File: src/rtl/store_buffer_pkg.sv
`default_nettype none
// ============================================================================
// Package : mem_pkg
// Purpose : Shared memory-access definitions for the store buffer and the
//           data RAM: func3 encodings, access-size decode, the store-buffer
//           entry record and load result extension.
// Revision: 1.0 - initial release
// ============================================================================
package mem_pkg;

  localparam int MEM_WA = 32;
  localparam int MEM_WD = 32;

  // Store encodings
  localparam logic [2:0] F3_SB  = 3'b000;
  localparam logic [2:0] F3_SH  = 3'b001;
  localparam logic [2:0] F3_SW  = 3'b010;
  // Load encodings
  localparam logic [2:0] F3_LB  = 3'b000;
  localparam logic [2:0] F3_LH  = 3'b001;
  localparam logic [2:0] F3_LW  = 3'b010;
  localparam logic [2:0] F3_LBU = 3'b100;
  localparam logic [2:0] F3_LHU = 3'b101;

  typedef struct packed {
    logic [MEM_WA-1:0] addr;
    logic [2:0]        func3;
    logic [MEM_WD-1:0] data;
  } sb_entry_t;

  // Access size in bytes from the low two func3 bits (bit 2 only selects
  // signedness and never changes the size).
  function automatic logic [2:0] size_bytes(input logic [1:0] size_sel);
    case (size_sel)
      2'b00:   return 3'd1;
      2'b01:   return 3'd2;
      default: return 3'd4;
    endcase
  endfunction

  // Extend the low bytes of a raw value according to the load type.
  function automatic logic [MEM_WD-1:0] load_extend(input logic [2:0]        f3,
                                                    input logic [MEM_WD-1:0] raw);
    case (f3)
      F3_LB:   return {{(MEM_WD-8){raw[7]}}, raw[7:0]};
      F3_LH:   return {{(MEM_WD-16){raw[15]}}, raw[15:0]};
      F3_LBU:  return {{(MEM_WD-8){1'b0}}, raw[7:0]};
      F3_LHU:  return {{(MEM_WD-16){1'b0}}, raw[15:0]};
      default: return raw;
    endcase
  endfunction

endpackage : mem_pkg
`default_nettype wire

File: src/rtl/store_buffer_cmp.sv
`default_nettype none
// ============================================================================
// Module  : store_buffer_cmp
// Purpose : Combinational comparison of one buffered store against the
//           current load: byte-range overlap and (with STORE_FWD_EN) exact
//           address/size match.
// Ports   : ent_valid      - entry holds a pending store
//           ent_addr       - entry byte address
//           ent_size_sel   - entry func3[1:0]
//           ld_addr        - load byte address
//           ld_size_sel    - load func3[1:0]
//           overlap        - valid entry shares at least one byte with load
//           exact          - valid entry has same address and size (only
//                            present when STORE_FWD_EN is defined)
// Revision: 1.0 - initial release
// ============================================================================
module store_buffer_cmp
  import mem_pkg::*;
#(
  parameter int WA = 32
) (
  input  logic          ent_valid,
  input  logic [WA-1:0] ent_addr,
  input  logic [1:0]    ent_size_sel,
  input  logic [WA-1:0] ld_addr,
  input  logic [1:0]    ld_size_sel,
  output logic          overlap
`ifdef STORE_FWD_EN
  ,
  output logic          exact
`endif
);

  logic [2:0]  w_ent_size;
  logic [2:0]  w_ld_size;
  logic [WA:0] w_ent_start;
  logic [WA:0] w_ent_end;
  logic [WA:0] w_ld_start;
  logic [WA:0] w_ld_end;

  assign w_ent_size = size_bytes(ent_size_sel);
  assign w_ld_size  = size_bytes(ld_size_sel);

  // One extra bit keeps ranges near the top of the address space from
  // wrapping back to zero.
  assign w_ent_start = {1'b0, ent_addr};
  assign w_ld_start  = {1'b0, ld_addr};
  assign w_ent_end   = w_ent_start + (WA+1)'(w_ent_size) - (WA+1)'(1);
  assign w_ld_end    = w_ld_start + (WA+1)'(w_ld_size) - (WA+1)'(1);

  assign overlap = ent_valid && (w_ld_start <= w_ent_end) && (w_ent_start <= w_ld_end);

`ifdef STORE_FWD_EN
  assign exact = ent_valid && (ent_addr == ld_addr) && (w_ent_size == w_ld_size);
`endif

endmodule : store_buffer_cmp
`default_nettype wire

File: src/rtl/store_buffer.sv
`default_nettype none
// ============================================================================
// Module  : store_buffer
// Purpose : DEPTH-entry FIFO write buffer between the memory stage and the
//           byte-addressed data RAM. Stores retire into the buffer and drain
//           to the RAM whenever no load is using the port. Loads overlapping
//           a pending store stall until the overlapping stores have drained.
//           Optional macro STORE_FWD_EN: a load whose youngest overlapping
//           store has identical address and size is served from the buffer.
// Ports   : clk, rst_n                        - clock, async active-low reset
//           StReq/StReady/StAd/StFunc3/StData - store enqueue interface
//           LdReq/LdAd/LdFunc3/LdData/LdStall - load interface
//           BufEmpty                          - no pending stores
//           Ad/RamWrite/func3/DIn/DOut        - RAM request port
// Revision: 1.0 - initial release
// ============================================================================
module store_buffer
  import mem_pkg::*;
#(
  parameter int WA    = 32,
  parameter int WD    = 32,
  parameter int DEPTH = 4
) (
  input  logic          clk,
  input  logic          rst_n,
  input  logic          StReq,
  output logic          StReady,
  input  logic [WA-1:0] StAd,
  input  logic [2:0]    StFunc3,
  input  logic [WD-1:0] StData,
  input  logic          LdReq,
  input  logic [WA-1:0] LdAd,
  input  logic [2:0]    LdFunc3,
  output logic [WD-1:0] LdData,
  output logic          LdStall,
  output logic          BufEmpty,
  output logic [WA-1:0] Ad,
  output logic          RamWrite,
  output logic [2:0]    func3,
  output logic [WD-1:0] DIn,
  input  logic [WD-1:0] DOut
);

  localparam int         PW      = $clog2(DEPTH);
  localparam logic [PW:0] C_DEPTH = (PW+1)'(DEPTH);

  sb_entry_t      mem_q [DEPTH];
  logic [PW-1:0]  head_q, head_d;
  logic [PW-1:0]  tail_q, tail_d;
  logic [PW:0]    count_q, count_d;

  logic [DEPTH-1:0] overlap;
  logic             enq;
  logic             drain;
  logic             ld_fwd;
  logic             ld_ram;
  sb_entry_t        head_ent;

  // --------------------------------------------------------------------------
  // Per-slot hazard comparison. A slot is valid when its distance from head
  // is below the occupancy count.
  // --------------------------------------------------------------------------
`ifdef STORE_FWD_EN
  logic [DEPTH-1:0] exact;
`endif

  for (genvar i = 0; i < DEPTH; i++) begin : g_cmp
    logic [PW-1:0] age;
    logic          ent_valid;

    assign age       = PW'(i) - head_q;
    assign ent_valid = ({1'b0, age} < count_q);

    store_buffer_cmp #(
      .WA (WA)
    ) u_cmp (
      .ent_valid    (ent_valid),
      .ent_addr     (mem_q[i].addr),
      .ent_size_sel (mem_q[i].func3[1:0]),
      .ld_addr      (LdAd),
      .ld_size_sel  (LdFunc3[1:0]),
      .overlap      (overlap[i])
`ifdef STORE_FWD_EN
      ,
      .exact        (exact[i])
`endif
    );
  end

  // --------------------------------------------------------------------------
  // Forwarding: only the youngest overlapping store may supply the data, and
  // only when it covers exactly the bytes the load asks for.
  // --------------------------------------------------------------------------
`ifdef STORE_FWD_EN
  logic [PW-1:0] y_idx;
  logic          y_found;

  always_comb begin
    y_idx   = head_q;
    y_found = 1'b0;
    // Walk oldest to youngest so the last hit is the youngest.
    for (int k = 0; k < DEPTH; k++) begin
      if (overlap[head_q + PW'(k)]) begin
        y_idx   = head_q + PW'(k);
        y_found = 1'b1;
      end
    end
  end

  assign ld_fwd = y_found && exact[y_idx];
  assign LdData = ld_fwd ? load_extend(LdFunc3, mem_q[y_idx].data) : DOut;
`else
  assign ld_fwd = 1'b0;
  assign LdData = DOut;
`endif

  // --------------------------------------------------------------------------
  // RAM port arbitration: an unstalled RAM load owns the port, otherwise the
  // head entry drains. A forwarded load does not need the port.
  // --------------------------------------------------------------------------
  assign LdStall  = LdReq && (|overlap) && !ld_fwd;
  assign ld_ram   = LdReq && !LdStall && !ld_fwd;
  assign drain    = !ld_ram && (count_q != '0);
  assign head_ent = mem_q[head_q];

  assign RamWrite = drain;
  assign Ad       = drain ? head_ent.addr  : LdAd;
  assign func3    = drain ? head_ent.func3 : LdFunc3;
  assign DIn      = head_ent.data;

  assign StReady  = (count_q < C_DEPTH);
  assign BufEmpty = (count_q == '0);
  assign enq      = StReq && StReady;

  // --------------------------------------------------------------------------
  // Pointer and occupancy update
  // --------------------------------------------------------------------------
  always_comb begin
    head_d  = head_q;
    tail_d  = tail_q;
    count_d = count_q;
    if (enq) begin
      tail_d = tail_q + PW'(1);
    end
    if (drain) begin
      head_d = head_q + PW'(1);
    end
    case ({enq, drain})
      2'b10:   count_d = count_q + (PW+1)'(1);
      2'b01:   count_d = count_q - (PW+1)'(1);
      default: count_d = count_q;
    endcase
  end

  always_ff @(posedge clk or negedge rst_n) begin
    if (!rst_n) begin
      head_q  <= '0;
      tail_q  <= '0;
      count_q <= '0;
    end else begin
      head_q  <= head_d;
      tail_q  <= tail_d;
      count_q <= count_d;
    end
  end

  // Entry storage carries no reset: contents are qualified by count_q.
  always_ff @(posedge clk) begin
    if (enq) begin
      mem_q[tail_q] <= {StAd, StFunc3, StData};
    end
  end

endmodule : store_buffer
`default_nettype wire

File: config.mk
export PLATFORM = asap7
export DESIGN_NAME = store_buffer
export DESIGN_NICKNAME = d
export VERILOG_FILES = /design/src/rtl/store_buffer_pkg.sv /design/src/rtl/store_buffer_cmp.sv /design/src/rtl/store_buffer.sv
export SDC_FILE = /design/constraint.sdc
export NUM_CORES = 1
export LEC_CHECK = 0
export BUFFER_PORTS_ARGS = -buffer_cell BUFx4_ASAP7_75t_R
export CORE_MARGIN = 1.5
export CORE_UTILIZATION = 57
export CORNER = BC
export DETAILED_ROUTE_END_ITERATION = 8
export PLACE_DENSITY = 0.91
export REMOVE_ABC_BUFFERS = 1
export SLEW_MARGIN = 10
export SYNTH_ARGS = -nofsm -noshare
export SYNTH_HDL_FRONTEND = slang
export SYNTH_SLANG_ARGS = --single-unit
File: constraint.sdc
# times in ps, capacitances in fF
create_clock -name clk -period 580 [get_ports clk]
set_clock_uncertainty 20 [all_clocks]
set_input_delay 29 -clock clk [delete_from_list [all_inputs] [get_ports clk]]
set_output_delay 29 -clock clk [all_outputs]
set_load 10 [all_outputs]
==> results of run 1 <==
[logic make-up (layout without fill, tap and decap cells)]
kind of cell             Yosys count  count (layout)  share of synthesized area [%]
adder cells (fa/ha/maj)           73              73                          2.044
buffers and inverters            637             999                          8.417
AO/OA/AOI/OAI                   1249            1249                          29.18
AND/OR/NAND/NOR                 1496            1496                          29.22
flip-flops                       275             275                          16.61
XOR/XNOR                         440             440                          14.52
other                              1               7                       0.008992
[layout make-up]
type	instances	area share, %
clock buffer	20	1.079
clock inverter	7	0.2061
inverter	234	1.917
multi-input combinational	3258	67.92
sequential	275	15.03
tap	268	1.453
tie	7	0.05694
timing repair buffer	738	12.34
[stage by stage]
| step | worst slack [ps] | hold WS [ps] | instance area [sq um] | util [%] | setup TNS (ps) |
|---|---|---|---|---|---|
| floorplan | -780.2 | -7.904 | 456.0 | - | -47656 |
| global placement | -15.34 | 12.28 | 501.4 | 59.52 | -345.0 |
| detailed placement | -23.45 | 12.82 | 501.4 | 59.52 | -523.3 |
| CTS | -60.41 | 0.05685 | 536.2 | 63.65 | -2055 |
| global route | -81.95 | 0.5052 | 537.8 | 63.83 | -2762 |
| finish | -76.76 | 1.445 | 537.8 | 63.83 | -2489 |
[metal layers]
| metal | wire length, um | global-route usage (%) |
|---|---|---|
| M7 | 0 | 0 |
| M6 | 78 | 0.4521 |
| M5 | 570 | 3.827 |
| M4 | 2324 | 3.994 |
| M3 | 6946 | 32.70 |
| M2 | 4016 | 32.94 |
[worst max-delay path: stages, from the launching register on]
cell and delay [ps]:
DFFHQNx1_ASAP7_75t_R 43, OR3x1_ASAP7_75t_R 26, INVx1_ASAP7_75t_R 8, AO21x1_ASAP7_75t_R 14, AOI21x1_ASAP7_75t_R 10, FAx1_ASAP7_75t_R 24
INVx1_ASAP7_75t_R 9, OR5x1_ASAP7_75t_R 30, AO32x2_ASAP7_75t_R 34, OA21x2_ASAP7_75t_R 26, OA211x2_ASAP7_75t_R 24, AOI221x1_ASAP7_75t_R 15
XNOR2x2_ASAP7_75t_R 25, AND4x1_ASAP7_75t_R 26, AND4x1_ASAP7_75t_R 26, AND4x1_ASAP7_75t_R 25, OA31x2_ASAP7_75t_R 21, AOI221x1_ASAP7_75t_R 16
AO32x2_ASAP7_75t_R 34, BUFx6f_ASAP7_75t_R 17, BUFx6f_ASAP7_75t_R 15, AND2x2_ASAP7_75t_R 20, AO21x2_ASAP7_75t_R 19, BUFx6f_ASAP7_75t_R 16
[flip-flops by register name, summed over array words and instances, names as in the netlist]
name,cells
count_q,3
tail_q,2
head_q,2
mem_q,268
[cells in the mapped netlist (all sizes together), types with 7 or more instances]
library cell,count
AND2,159
AND3,92
AND4,107
AND5,56
AO21,523
AO211,21
AO22,23
AO221,36
AO31,10
AO32,30
AOI21,58
AOI211,23
AOI22,25
AOI221,10
BUF,403
DFFASRHQN,7
DFFHQN,268
INV,234
MAJ,68
NAND2,248
NAND3,34
NOR2,395
NOR3,33
OA21,133
OA211,155
OA22,32
OA31,23
OAI21,105
OAI22,20
OR2,129
OR3,97
OR4,101
OR5,45
XNOR2,369
XOR2,71
[what timing repair did]
| item | in CTS | in global routing |
|---|---|---|
| hold buffers | 320 | 0 |
| pin swaps | 51 | 19 |
| cloned | 1 | 0 |
| endpoints found under the setup margin | 37 | 37 |
| setup buffers | 22 | 8 |
| endpoints found under the hold margin | 279 | 0 |
| gates resized for setup | 92 | 9 |
[worst paths after layout]
| check | to | slack (ps) | from | cells after the start |
|---|---|---|---|---|
| hold / removal | mem_q[0][36] | 1 | StAd[1] | 5 |
| hold reg to reg | mem_q[1][29] | 25 | mem_q[1][29] | 2 |
| min in group asynchronous | head_q[0] | 9 | rst_n | 7 |
| setup reg to reg | head_q[1] | 4 | mem_q[3][35] | 24 |
| max in group asynchronous | tail_q[1] | 514 | rst_n | 7 |
| setup / recovery | Ad[10] | -77 | mem_q[3][35] | 23 |
==> run summary, run 1 <==
## Timing
- relative slew slack: 25.81%
- transition time at the pin with the least slew margin: 237.4 ps
- setup violators final: 37
- Hold Vio Cnt, Final: 0
- unrepaired setup endpoints after global routing: yes
- setup ws final: -76.76 ps
- final critical path time including I/O delays and setup: 656.8 ps
- final-report max-slew violation count: 0
- max frequency: 1523 MHz
- share of the clock period used by the worst path after layout: 113.2%

## Cells and area
- most common cell after layout, fill and taps aside: AO21x1_ASAP7_75t_R
- antenna fix cells: 0
- area delta synth->final: 10.55%
- combined flip-flop and latch cell area: 80.80 sq um
- net total in the final layout: 4673
- area taken by multi-input logic gates: 365.2 sq um
- fraction of final layout cells with drive strength greater than 1: 43.67%
- number of standard cells in the layout, taps in and fillers out: 4807
- leading cell types in the layout, fill and taps excluded: 509 x AO21x1_ASAP7_75t_R, 394 x NOR2x1_ASAP7_75t_R, 365 x XNOR2x2_ASAP7_75t_R, 320 x BUFx2_ASAP7_75t_R, 268 x DFFHQNx1_ASAP7_75t_R
- fill cell count: 3807

## Yosys
- synthesized cell area: 486.4 sq um
- largest cells by area after synthesis: DFFHQNx1_ASAP7_75t_R 16%, XNOR2x2_ASAP7_75t_R 12%, AO21x1_ASAP7_75t_R 9.2%
- count of state elements after synthesis: 275
- post-synth top area cell: DFFHQNx1_ASAP7_75t_R
- synthesized area per cell: 0.1166 sq um
- FFs w/ async S/R, synth: 2.545%
- number of standard cells after synthesis: 4171
- leading register cell type out of synthesis: DFFHQNx1_ASAP7_75t_R
- distinct cell type count after synthesis: 54
- count of warnings emitted by yosys: 1
- part of the Yosys area used for sequential elements: 16.61%
- area share of the largest cell type after synthesis: 16.07%

## CTS
- clock buffers created by TritonCTS: 16
- clock transition at the register clock pins on the worst setup and hold paths after CTS: 20 ps
- CTS root buf: BUFx8_ASAP7_75t_R
- CTS sink count: 275
- clock latency on the worst-skew pair: 71 ps
- Clock Path Buffers: 3
- CTS tree: done
- depth of the CTS H-tree: 1

## Detailed routing
- post-detailed-route count of antenna-violating nets: 0
- Avg WL per Cell: 2.899 um
- number of iterations in the first detailed-routing pass: 4
- remaining routing DRC violations: 0
- initial DRC count: 1221
- detailed-route via count: 42490
- average via count per standard cell: 8.839
- WL final: 13940 um

## Floorplanning
- # rows: 107
- die footprint: 1038 sq um
- height of the die: 32.21 um
- total core area: 842.4 sq um
- width of the chip: 32.21 um
- top-level I/O count: 241
- initial core utilization: 57.74%

## Critical path
- arrival time reported for the critical path endpoint: 608 ps
- worst setup path category: register to output port
- kind of capture point of the worst setup path: output port
- required time of the critical path: 531 ps
- type of element launching the critical path: register
- peak fanout along the critical path: 9

## Job
- Max-cap violations: 0

## GRT
- wire length of the first global-routing pass: 20420 um
- Remaining Overflow, GRT: 0
- via count of the first global-routing pass: 37170
- overall global routing resource usage: 15.28%
- maximum number of pins on one net before global-route repair: 119

## Place
- count of input and output buffers: 176
- placed cell count: 4428
- placer congestion estimate: 0.6835
- post-detail-place hpwl: 10380 um

## Min path
- path type of the worst min-delay path: input pin to register

## Run status
- violated checks: negative setup slack
- status: finished with violations

Power of run 1 is left out: the tool's default activity adds up to more than one toggle a clock period on the data nets, which glitch-free logic cannot reach.
==> run 2, diff against run 1 <==
--- a/config.mk
+++ b/config.mk
@@ -10,9 +10,11 @@
 export CORE_UTILIZATION = 57
 export CORNER = BC
 export DETAILED_ROUTE_END_ITERATION = 8
-export PLACE_DENSITY = 0.91
+export PLACE_DENSITY = 0.9
 export REMOVE_ABC_BUFFERS = 1
 export SLEW_MARGIN = 10
 export SYNTH_ARGS = -nofsm -noshare
 export SYNTH_HDL_FRONTEND = slang
+export SYNTH_HIERARCHICAL = 1
+export SYNTH_MINIMUM_KEEP_SIZE = 0
 export SYNTH_SLANG_ARGS = --single-unit
==> run 2 against run 1 <==
The flow still finishes with violations (negative setup slack). Non-clock buffer count increased by 241. Critical path depth rose by 3. Wire length up 18%. Die area is 16% higher. Global-route usage increased by 0.41 points. Synthesized cell count up 18%. Cell area is 18% higher.
==> run summary, run 2 <==
## Run status
- status: finished with violations
- violated checks: negative setup slack

## Critical path
- crit path buf inv count: 7, +2
- minimum setup slack among reg-to-reg paths: 15 ps, +11 ps
- required time of the critical path: 531 ps, about the same
- max incr delay on CP: 40 ps, -4 ps
- type of element launching the critical path: register
- peak fanout along the critical path: 13, +4
- arrival time reported for the critical path endpoint: 627 ps, +20 ps
- worst setup path category: register to output port
- R2R Path Start: mem_q[0][33]
- library cell contributing the largest single delay on the critical path: DFFHQNx1_ASAP7_75t_R
- Reg2Reg Depth: 23, -4.2%
- category of cells accounting for the largest share of critical-path delay: compound AO/OA/AOI/OAI gates
- terminus of the critical flop-to-flop path: count_q[1]
- kind of capture point of the worst setup path: output port

## Yosys
- most frequent cell after synthesis: INVx1_ASAP7_75t_R
- number of standard cells after synthesis: 4940, +18%
- area share of the largest cell type after synthesis: 13.67%, -2.4 points
- FFs w/ async S/R, synth: 2.545%, unchanged
- count of warnings emitted by yosys: 36, +35
- post-synth top area cell: DFFHQNx1_ASAP7_75t_R
- area fraction in compound gates after synthesis: 30.73%, +1.5 points
- part of the Yosys area used for sequential elements: 14.13%, -2.5 points
- most numerous cell types in the synthesized netlist: 484 x INVx1_ASAP7_75t_R, 401 x NOR2x1_ASAP7_75t_R, 374 x XNOR2x2_ASAP7_75t_R, 308 x AO21x1_ASAP7_75t_R, 268 x DFFHQNx1_ASAP7_75t_R
- count of state elements after synthesis: 275, unchanged
- largest cells by area after synthesis: DFFHQNx1_ASAP7_75t_R 14%, XNOR2x2_ASAP7_75t_R 10%, NOR2x1_ASAP7_75t_R 6.1%
- leading register cell type out of synthesis: DFFHQNx1_ASAP7_75t_R
- synthesized cell area: 571.8 sq um, +18%
- distinct cell type count after synthesis: 52, -3.7%
- synthesized area per cell: 0.1157 sq um, -0.75%
- share of the synthesized netlist area taken by xor and xnor gates: 15.36%, +0.84 points
- combinational family with the most area after synthesis: compound AO/OA/AOI/OAI gates
- simple-gate area share of the yosys netlist: 27.68%, -1.5 points
- adder-cell share of the synthesized area: 1.158%, -0.89 points

## Min path
- hold endpoint: mem_q[0][45]
- Worst Min Path Start: StAd[10]
- path type of the worst min-delay path: input pin to register
- hold depth: 5, unchanged

## CTS
- CTS root buf: BUFx8_ASAP7_75t_R
- clock buffers created by TritonCTS: 15, -1
- CTS sink count: 275, unchanged
- depth of the CTS H-tree: 1, unchanged
- clock transition at the register clock pins on the worst setup and hold paths after CTS: 16 ps, -4 ps
- CTS tree: done
- Clock Path Buffers: 3, unchanged
- clock latency on the worst-skew pair: 70 ps, about the same

## Timing
- unrepaired setup endpoints after global routing: yes
- final-report max-slew violation count: 0, unchanged
- relative slew slack: 35.41%, +9.6 points
- transition time at the pin with the least slew margin: 206.7 ps, -30.73 ps
- Hold Vio Cnt, Final: 0, unchanged
- setup tns final: -3215 ps, -725.1 ps
- final critical path time including I/O delays and setup: 676.5 ps, +19.73 ps
- setup ws final: -96.49 ps, -19.73 ps
- setup violators final: 37, unchanged
- max frequency: 1478 MHz, -2.9%
- share of the clock period used by the worst path after layout: 116.6%, +3.4 points

## Detailed routing
- remaining routing DRC violations: 0, unchanged
- post-detailed-route count of antenna-violating nets: 0, unchanged
- Avg WL per Cell: 2.832 um, -2.3%
- M3 wire length: 8228 um, +18%
- wl on M2: 4970 um, +24%
- sum of M4 wire segment lengths after detailed routing: 2659 um, +14%
- initial DRC count: 1448, +19%
- number of iterations in the first detailed-routing pass: 4, unchanged
- detailed-route via count: 51390, +21%
- WL final: 16470 um, +18%
- average via count per standard cell: 8.837, about the same

## Cells and area
- antenna fix cells: 0, unchanged
- leading cell types in the layout, fill and taps excluded: 474 x INVx1_ASAP7_75t_R, 409 x BUFx3_ASAP7_75t_R, 399 x NOR2x1_ASAP7_75t_R, 374 x XNOR2x2_ASAP7_75t_R, 336 x BUFx2_ASAP7_75t_R
- area taken by multi-input logic gates: 428.7 sq um, +17%
- Largest Register: mem_q
- net total in the final layout: 5662, +21%
- number of standard cells in the layout, taps in and fillers out: 5815, +21%
- largest registers: mem_q (268), count_q (3)
- fraction of final layout cells with drive strength greater than 1: 47.21%, +3.5 points
- number of flip-flops in the largest register: 268, unchanged
- area delta synth->final: 10.92%
- post-layout instance area: 634.2 sq um, +18%
- fill cell count: 4155, +9.1%
- most common cell after layout, fill and taps aside: INVx1_ASAP7_75t_R
- final core area utilization: 63.99%, +0.16 points
- combined flip-flop and latch cell area: 80.80 sq um, unchanged

## GRT
- maximum number of pins on one net before global-route repair: 96, -19%
- via count of the first global-routing pass: 44680, +20%
- wire length of the first global-routing pass: 24470 um, +20%
- Remaining Overflow, GRT: 0, unchanged
- overall global routing resource usage: 15.69%, +0.41 points

## Power
- pwr dens: 20970 nW/um^2
- worst vdd rail ir drop: 0.01169 V
- leakage power: 427.5 nW

## Floorplanning
- total core area: 991.1 sq um, +18%
- top-level I/O count: 241, unchanged
- initial core utilization: 57.69%, about the same
- die footprint: 1202 sq um, +16%
- height of the die: 34.67 um, +7.6%
- width of the chip: 34.67 um, +7.6%
- # rows: 116, +8.4%

## Place
- post-detail-place hpwl: 12160 um, +17%
- placed instance area: 600.1 sq um, +20%
- count of input and output buffers: 176, unchanged
- placer congestion estimate: 0.6500, -4.9%
- placed cell count: 5440, +23%

## Job
- Max-cap violations: 0, unchanged

## run 2: cell count changes after synthesis, moves of 47 or more
cell | before | now
OR4x1_ASAP7_75t_R | 101 | 154
OA21x2_ASAP7_75t_R | 133 | 201
XOR2x2_ASAP7_75t_R | 70 | 130
AND3x1_ASAP7_75t_R | 92 | 152
INVx1_ASAP7_75t_R | 232 | 484
BUFx6f_ASAP7_75t_R | 8 | 55
AO21x1_ASAP7_75t_R | 512 | 308
AO21x2_ASAP7_75t_R | 11 | 204
BUFx2_ASAP7_75t_R | 360 | 251
## run 2: where the power goes
group	total (W)	switching [W]	internal, W
sequential	0.00176	0.000367	0.00140
clock	0.000540	0.000288	0.000252
combinational	0.0110	0.00541	0.00559
total	0.0133	0.00606	0.00724
## run 2: layer usage
| layer | vias up | part of all wire [%] | GRT usage [%] |
|---|---|---|---|
| M1 | 18390 | - | - |
| M2 | 27240 | 30 | 34.87 |
| M3 | 5211 | 50 | 33.66 |
| M4 | 500 | 16 | 4.124 |
| M5 | 44 | 3.3 | 2.848 |
| M6 | 2 | 0.33 | 0.3882 |
| M7 | - | 0.018 | 0 |
## run 2: worst reg2reg max path, delay by kind of cell (launching register included)
kind	cells	stage delay [ps]
AO/OA/AOI/OAI	10	196
AND/OR/NAND/NOR	7	181
buffers and inverters	4	62
flip-flops	1	42
adder cells (fa/ha/maj)	1	34
XOR/XNOR	1	26
## run 2: cells by family after synthesis
| logic type | after synthesis |
|---|---|
| AOI/OAI and AO/OA | 1496 |
| xor gates and xnor gates | 544 |
| buffers and inverters | 912 |
| and+or+nand+nor | 1666 |
| adders and majority gates | 46 |
| other | 1 |
| DFF | 275 |
## run 2: worst max-delay path by stage
stage / startpoint / slack, ps / cells past startpoint / to
after detailed placement: mem_q[2][33] / -42 / 24 / func3[0]
after global routing: mem_q[0][33] / -112 / 25 / Ad[8]
after floorplan: head_q[0] / -699 / 10 / Ad[0]
after global placement: mem_q[3][33] / -32 / 25 / Ad[1]
final: mem_q[3][33] / -96 / 26 / Ad[8]
after CTS: mem_q[2][33] / -88 / 25 / Ad[11]
## run 2: cell type report
cell class	count	area share, %
inverters	486	3.395
clock inverters	8	0.1793
clock buffers	17	0.7701
tie cells	7	0.04827
well taps	291	1.338
flip-flops and latches	275	12.74
multi-input cells	3752	67.60
repair buffers	979	13.93
## run 2: repair_timing
action                                  in CTS  in global routing
pin swaps                                   19                 20
hold endpoints to repair                   280                  0
endpoints found under the setup margin      37                 38
resized for setup                           82                 10
hold buffers                               335                  0
setup buffers                                7                  9
## run 2: metrics by stage
stage	total power (W)	worst slack, ps	hold slack, ps
floorplan	0.01027	-698.9	-7.904
global placement	0.01201	-32.34	12.98
detailed placement	0.01214	-41.84	12.57
CTS	0.01301	-88.21	0.3158
global route	0.01358	-112.2	1.959
finish	0.01330	-96.49	2.785
(Power assumes the default switching activity.)
==> run 3, diff against run 2 <==
--- a/config.mk
+++ b/config.mk
@@ -7,12 +7,11 @@
 export LEC_CHECK = 0
 export BUFFER_PORTS_ARGS = -buffer_cell BUFx4_ASAP7_75t_R
 export CORE_MARGIN = 1.5
-export CORE_UTILIZATION = 57
+export CORE_UTILIZATION = 56
 export CORNER = BC
 export DETAILED_ROUTE_END_ITERATION = 8
-export PLACE_DENSITY = 0.9
+export PLACE_DENSITY = 0.89
 export REMOVE_ABC_BUFFERS = 1
-export SLEW_MARGIN = 10
 export SYNTH_ARGS = -nofsm -noshare
 export SYNTH_HDL_FRONTEND = slang
 export SYNTH_HIERARCHICAL = 1
==> run 3 against run 2 <==
The flow still finishes with violations (negative setup slack). Cell area decreased by 0.20%. Power about the same. Hold slack better by 2.3 ps.
==> run summary, run 3 (synthesis results as in run 2) <==
## CTS
- CTS tree: done
- clock transition at the register clock pins on the worst setup and hold paths after CTS: 22 ps, +5 ps
- CTS sink count: 275, unchanged
- Clock Path Buffers: 3, unchanged
- clock latency on the worst-skew pair: 72 ps, +3 ps
- clock buffers created by TritonCTS: 15, unchanged
- depth of the CTS H-tree: 1, unchanged
- CTS root buf: BUFx8_ASAP7_75t_R

## Floorplanning
- top-level I/O count: 241, unchanged
- # rows: 117, +0.86%
- initial core utilization: 56.72%, -0.98 points
- height of the die: 34.95 um, +0.81%
- die footprint: 1222 sq um, +1.6%
- total core area: 1008 sq um, +1.7%
- width of the chip: 34.95 um, +0.81%

## Timing
- transition time at the pin with the least slew margin: 253.7 ps, +47.00 ps
- relative slew slack: 20.73%, -15 points
- max frequency: 1488 MHz, +0.68%
- setup ws final: -91.95 ps, +4.535 ps
- final-report max-slew violation count: 0, unchanged
- setup violators final: 37, unchanged
- Hold Vio Cnt, Final: 0, unchanged
- unrepaired setup endpoints after global routing: yes
- tightest hold margin: 5.109 ps, +2.324 ps
- final critical path time including I/O delays and setup: 672.0 ps, -4.535 ps
- share of the clock period used by the worst path after layout: 115.9%, -0.78 points

## Place
- post-detail-place hpwl: 11970 um, -1.6%
- placer congestion estimate: 0.6387, -1.7%
- placed instance area: 596.7 sq um, -0.56%
- count of input and output buffers: 176, unchanged
- placed cell count: 5408, -0.59%

## Run status
- status: finished with violations
- violated checks: negative setup slack

## Critical path
- arrival time reported for the critical path endpoint: 623 ps, -5 ps
- kind of capture point of the worst setup path: output port
- worst setup path category: register to output port
- required time of the critical path: 531 ps, about the same
- library cell contributing the largest single delay on the critical path: DFFHQNx1_ASAP7_75t_R
- type of element launching the critical path: register
- crit path buf inv count: 6, -1
- peak fanout along the critical path: 7, -6
- category of cells accounting for the largest share of critical-path delay: simple AND/OR/NAND/NOR gates
- max incr delay on CP: 39 ps, about the same
- minimum setup slack among reg-to-reg paths: 7 ps, -8 ps

## Detailed routing
- sum of M4 wire segment lengths after detailed routing: 2520 um, -5.2%
- Avg WL per Cell: 2.794 um, -1.3%
- detailed-route via count: 50660, -1.4%
- M3 wire length: 8078 um, -1.8%
- remaining routing DRC violations: 0, unchanged
- wl on M2: 4968 um, about the same
- post-detailed-route count of antenna-violating nets: 0, unchanged
- number of iterations in the first detailed-routing pass: 5, +1
- initial DRC count: 1396, -3.6%
- WL final: 16190 um, -1.7%
- average via count per standard cell: 8.742, -1.1%

## Power
- worst vdd rail ir drop: 0.01418 V, +21%
- Tot Pwr: 0.01330 W, about the same
- leakage power: 426.9 nW, -0.14%
- pwr dens: 21010 nW/um^2, +0.18%

## Cells and area
- fraction of final layout cells with drive strength greater than 1: 46.98%, -0.23 points
- most common cell after layout, fill and taps aside: INVx1_ASAP7_75t_R
- number of standard cells in the layout, taps in and fillers out: 5795, -0.34%
- post-layout instance area: 633.0 sq um, -0.20%
- combined flip-flop and latch cell area: 80.80 sq um, unchanged
- area taken by multi-input logic gates: 428.6 sq um, about the same
- area delta synth->final: 10.70%
- largest registers: mem_q (268), count_q (3)
- Largest Register: mem_q
- leading cell types in the layout, fill and taps excluded: 473 x INVx1_ASAP7_75t_R, 400 x NOR2x1_ASAP7_75t_R, 388 x BUFx3_ASAP7_75t_R, 374 x XNOR2x2_ASAP7_75t_R, 337 x BUFx2_ASAP7_75t_R
- fill cell count: 4399, +5.9%
- net total in the final layout: 5641, -0.37%
- number of flip-flops in the largest register: 268, unchanged
- antenna fix cells: 0, unchanged

## Min path
- path type of the worst min-delay path: input pin to asynchronous set/reset pin

## GRT
- maximum number of pins on one net before global-route repair: 87, -9.4%
- wire length of the first global-routing pass: 24190 um, -1.1%
- overall global routing resource usage: 15.07%, -0.61 points
- via count of the first global-routing pass: 44390, -0.65%
- Remaining Overflow, GRT: 0, unchanged

## Job
- Max-cap violations: 0, unchanged

run 3: cell count changes in the layout (fill, tap and decap cells not counted), sizes merged:
cell | before | now
BUF | 996 | 977
INV | 493 | 490
run 3: final timing paths:
path	start	end	depth (start not counted)
setup / recovery	mem_q[3][33]	Ad[5]	26
hold / removal	rst_n	tail_q[0]	7
setup reg to reg	mem_q[3][33]	count_q[1]	25
hold reg to reg	mem_q[3][4]	mem_q[3][4]	2
max in group asynchronous	rst_n	head_q[0]	7
min in group clk	StAd[12]	mem_q[2][47]	5
run 3: final cells by class:
cell class / count / share of cell area (%)
Inverter: 486 / 3.402
Timing Repair Buffer: 958 / 13.77
Multi-Input combinational cell: 3752 / 67.71
Tie cell: 7 / 0.04837
Sequential cell: 275 / 12.77
Tap cell: 293 / 1.350
Clock inverter: 5 / 0.1244
Clock buffer: 19 / 0.8269
run 3: routing by layer:
layer / track usage [%] / up-vias / part of all wire (%)
M1: - / 18350 / -
M2: 33.83 / 27030 / 31
M3: 32.10 / 4795 / 50
M4: 3.480 / 452 / 16
M5: 3.124 / 42 / 3.6
M6: 0.3788 / 0 / 0.30
M7: 0 / - / 0
run 3: worst reg2reg max path: cells and delay by family, from the launching register on:
family                   cells  stage delay [ps]
AO/OA/AOI/OAI                9              165
flip-flops                   1               39
buffers and inverters        5               84
adder cells (fa/ha/maj)      1               18
AND/OR/NAND/NOR              8              202
XOR/XNOR                     2               44
run 3: power breakdown:
part           switching [W]  internal, W
Clock               0.000272     0.000263
Sequential          0.000347      0.00140
Combinational        0.00540      0.00562
Total                0.00602      0.00728
run 3: through the flow:
step	setup TNS [ps]	utilization [%]	setup WS, ps
2_1_floorplan	-44160	-	-698.9
3_3_place_gp	-869.7	59.19	-31.01
3_5_place_dp	-1183	59.19	-43.49
4_1_cts	-2938	62.67	-85.49
5_1_grt	-3817	62.78	-108.6
6_report	-3158	62.78	-91.95
run 3: what timing repair did:
action                     in CTS  in global routing
cloned                          3                  0
hold buffers                  336                  0
resized for setup             110                  6
hold endpoints to repair      280                  0
pin swaps                      42                 11
setup endpoints to repair      38                 39
setup buffers                  16                  8
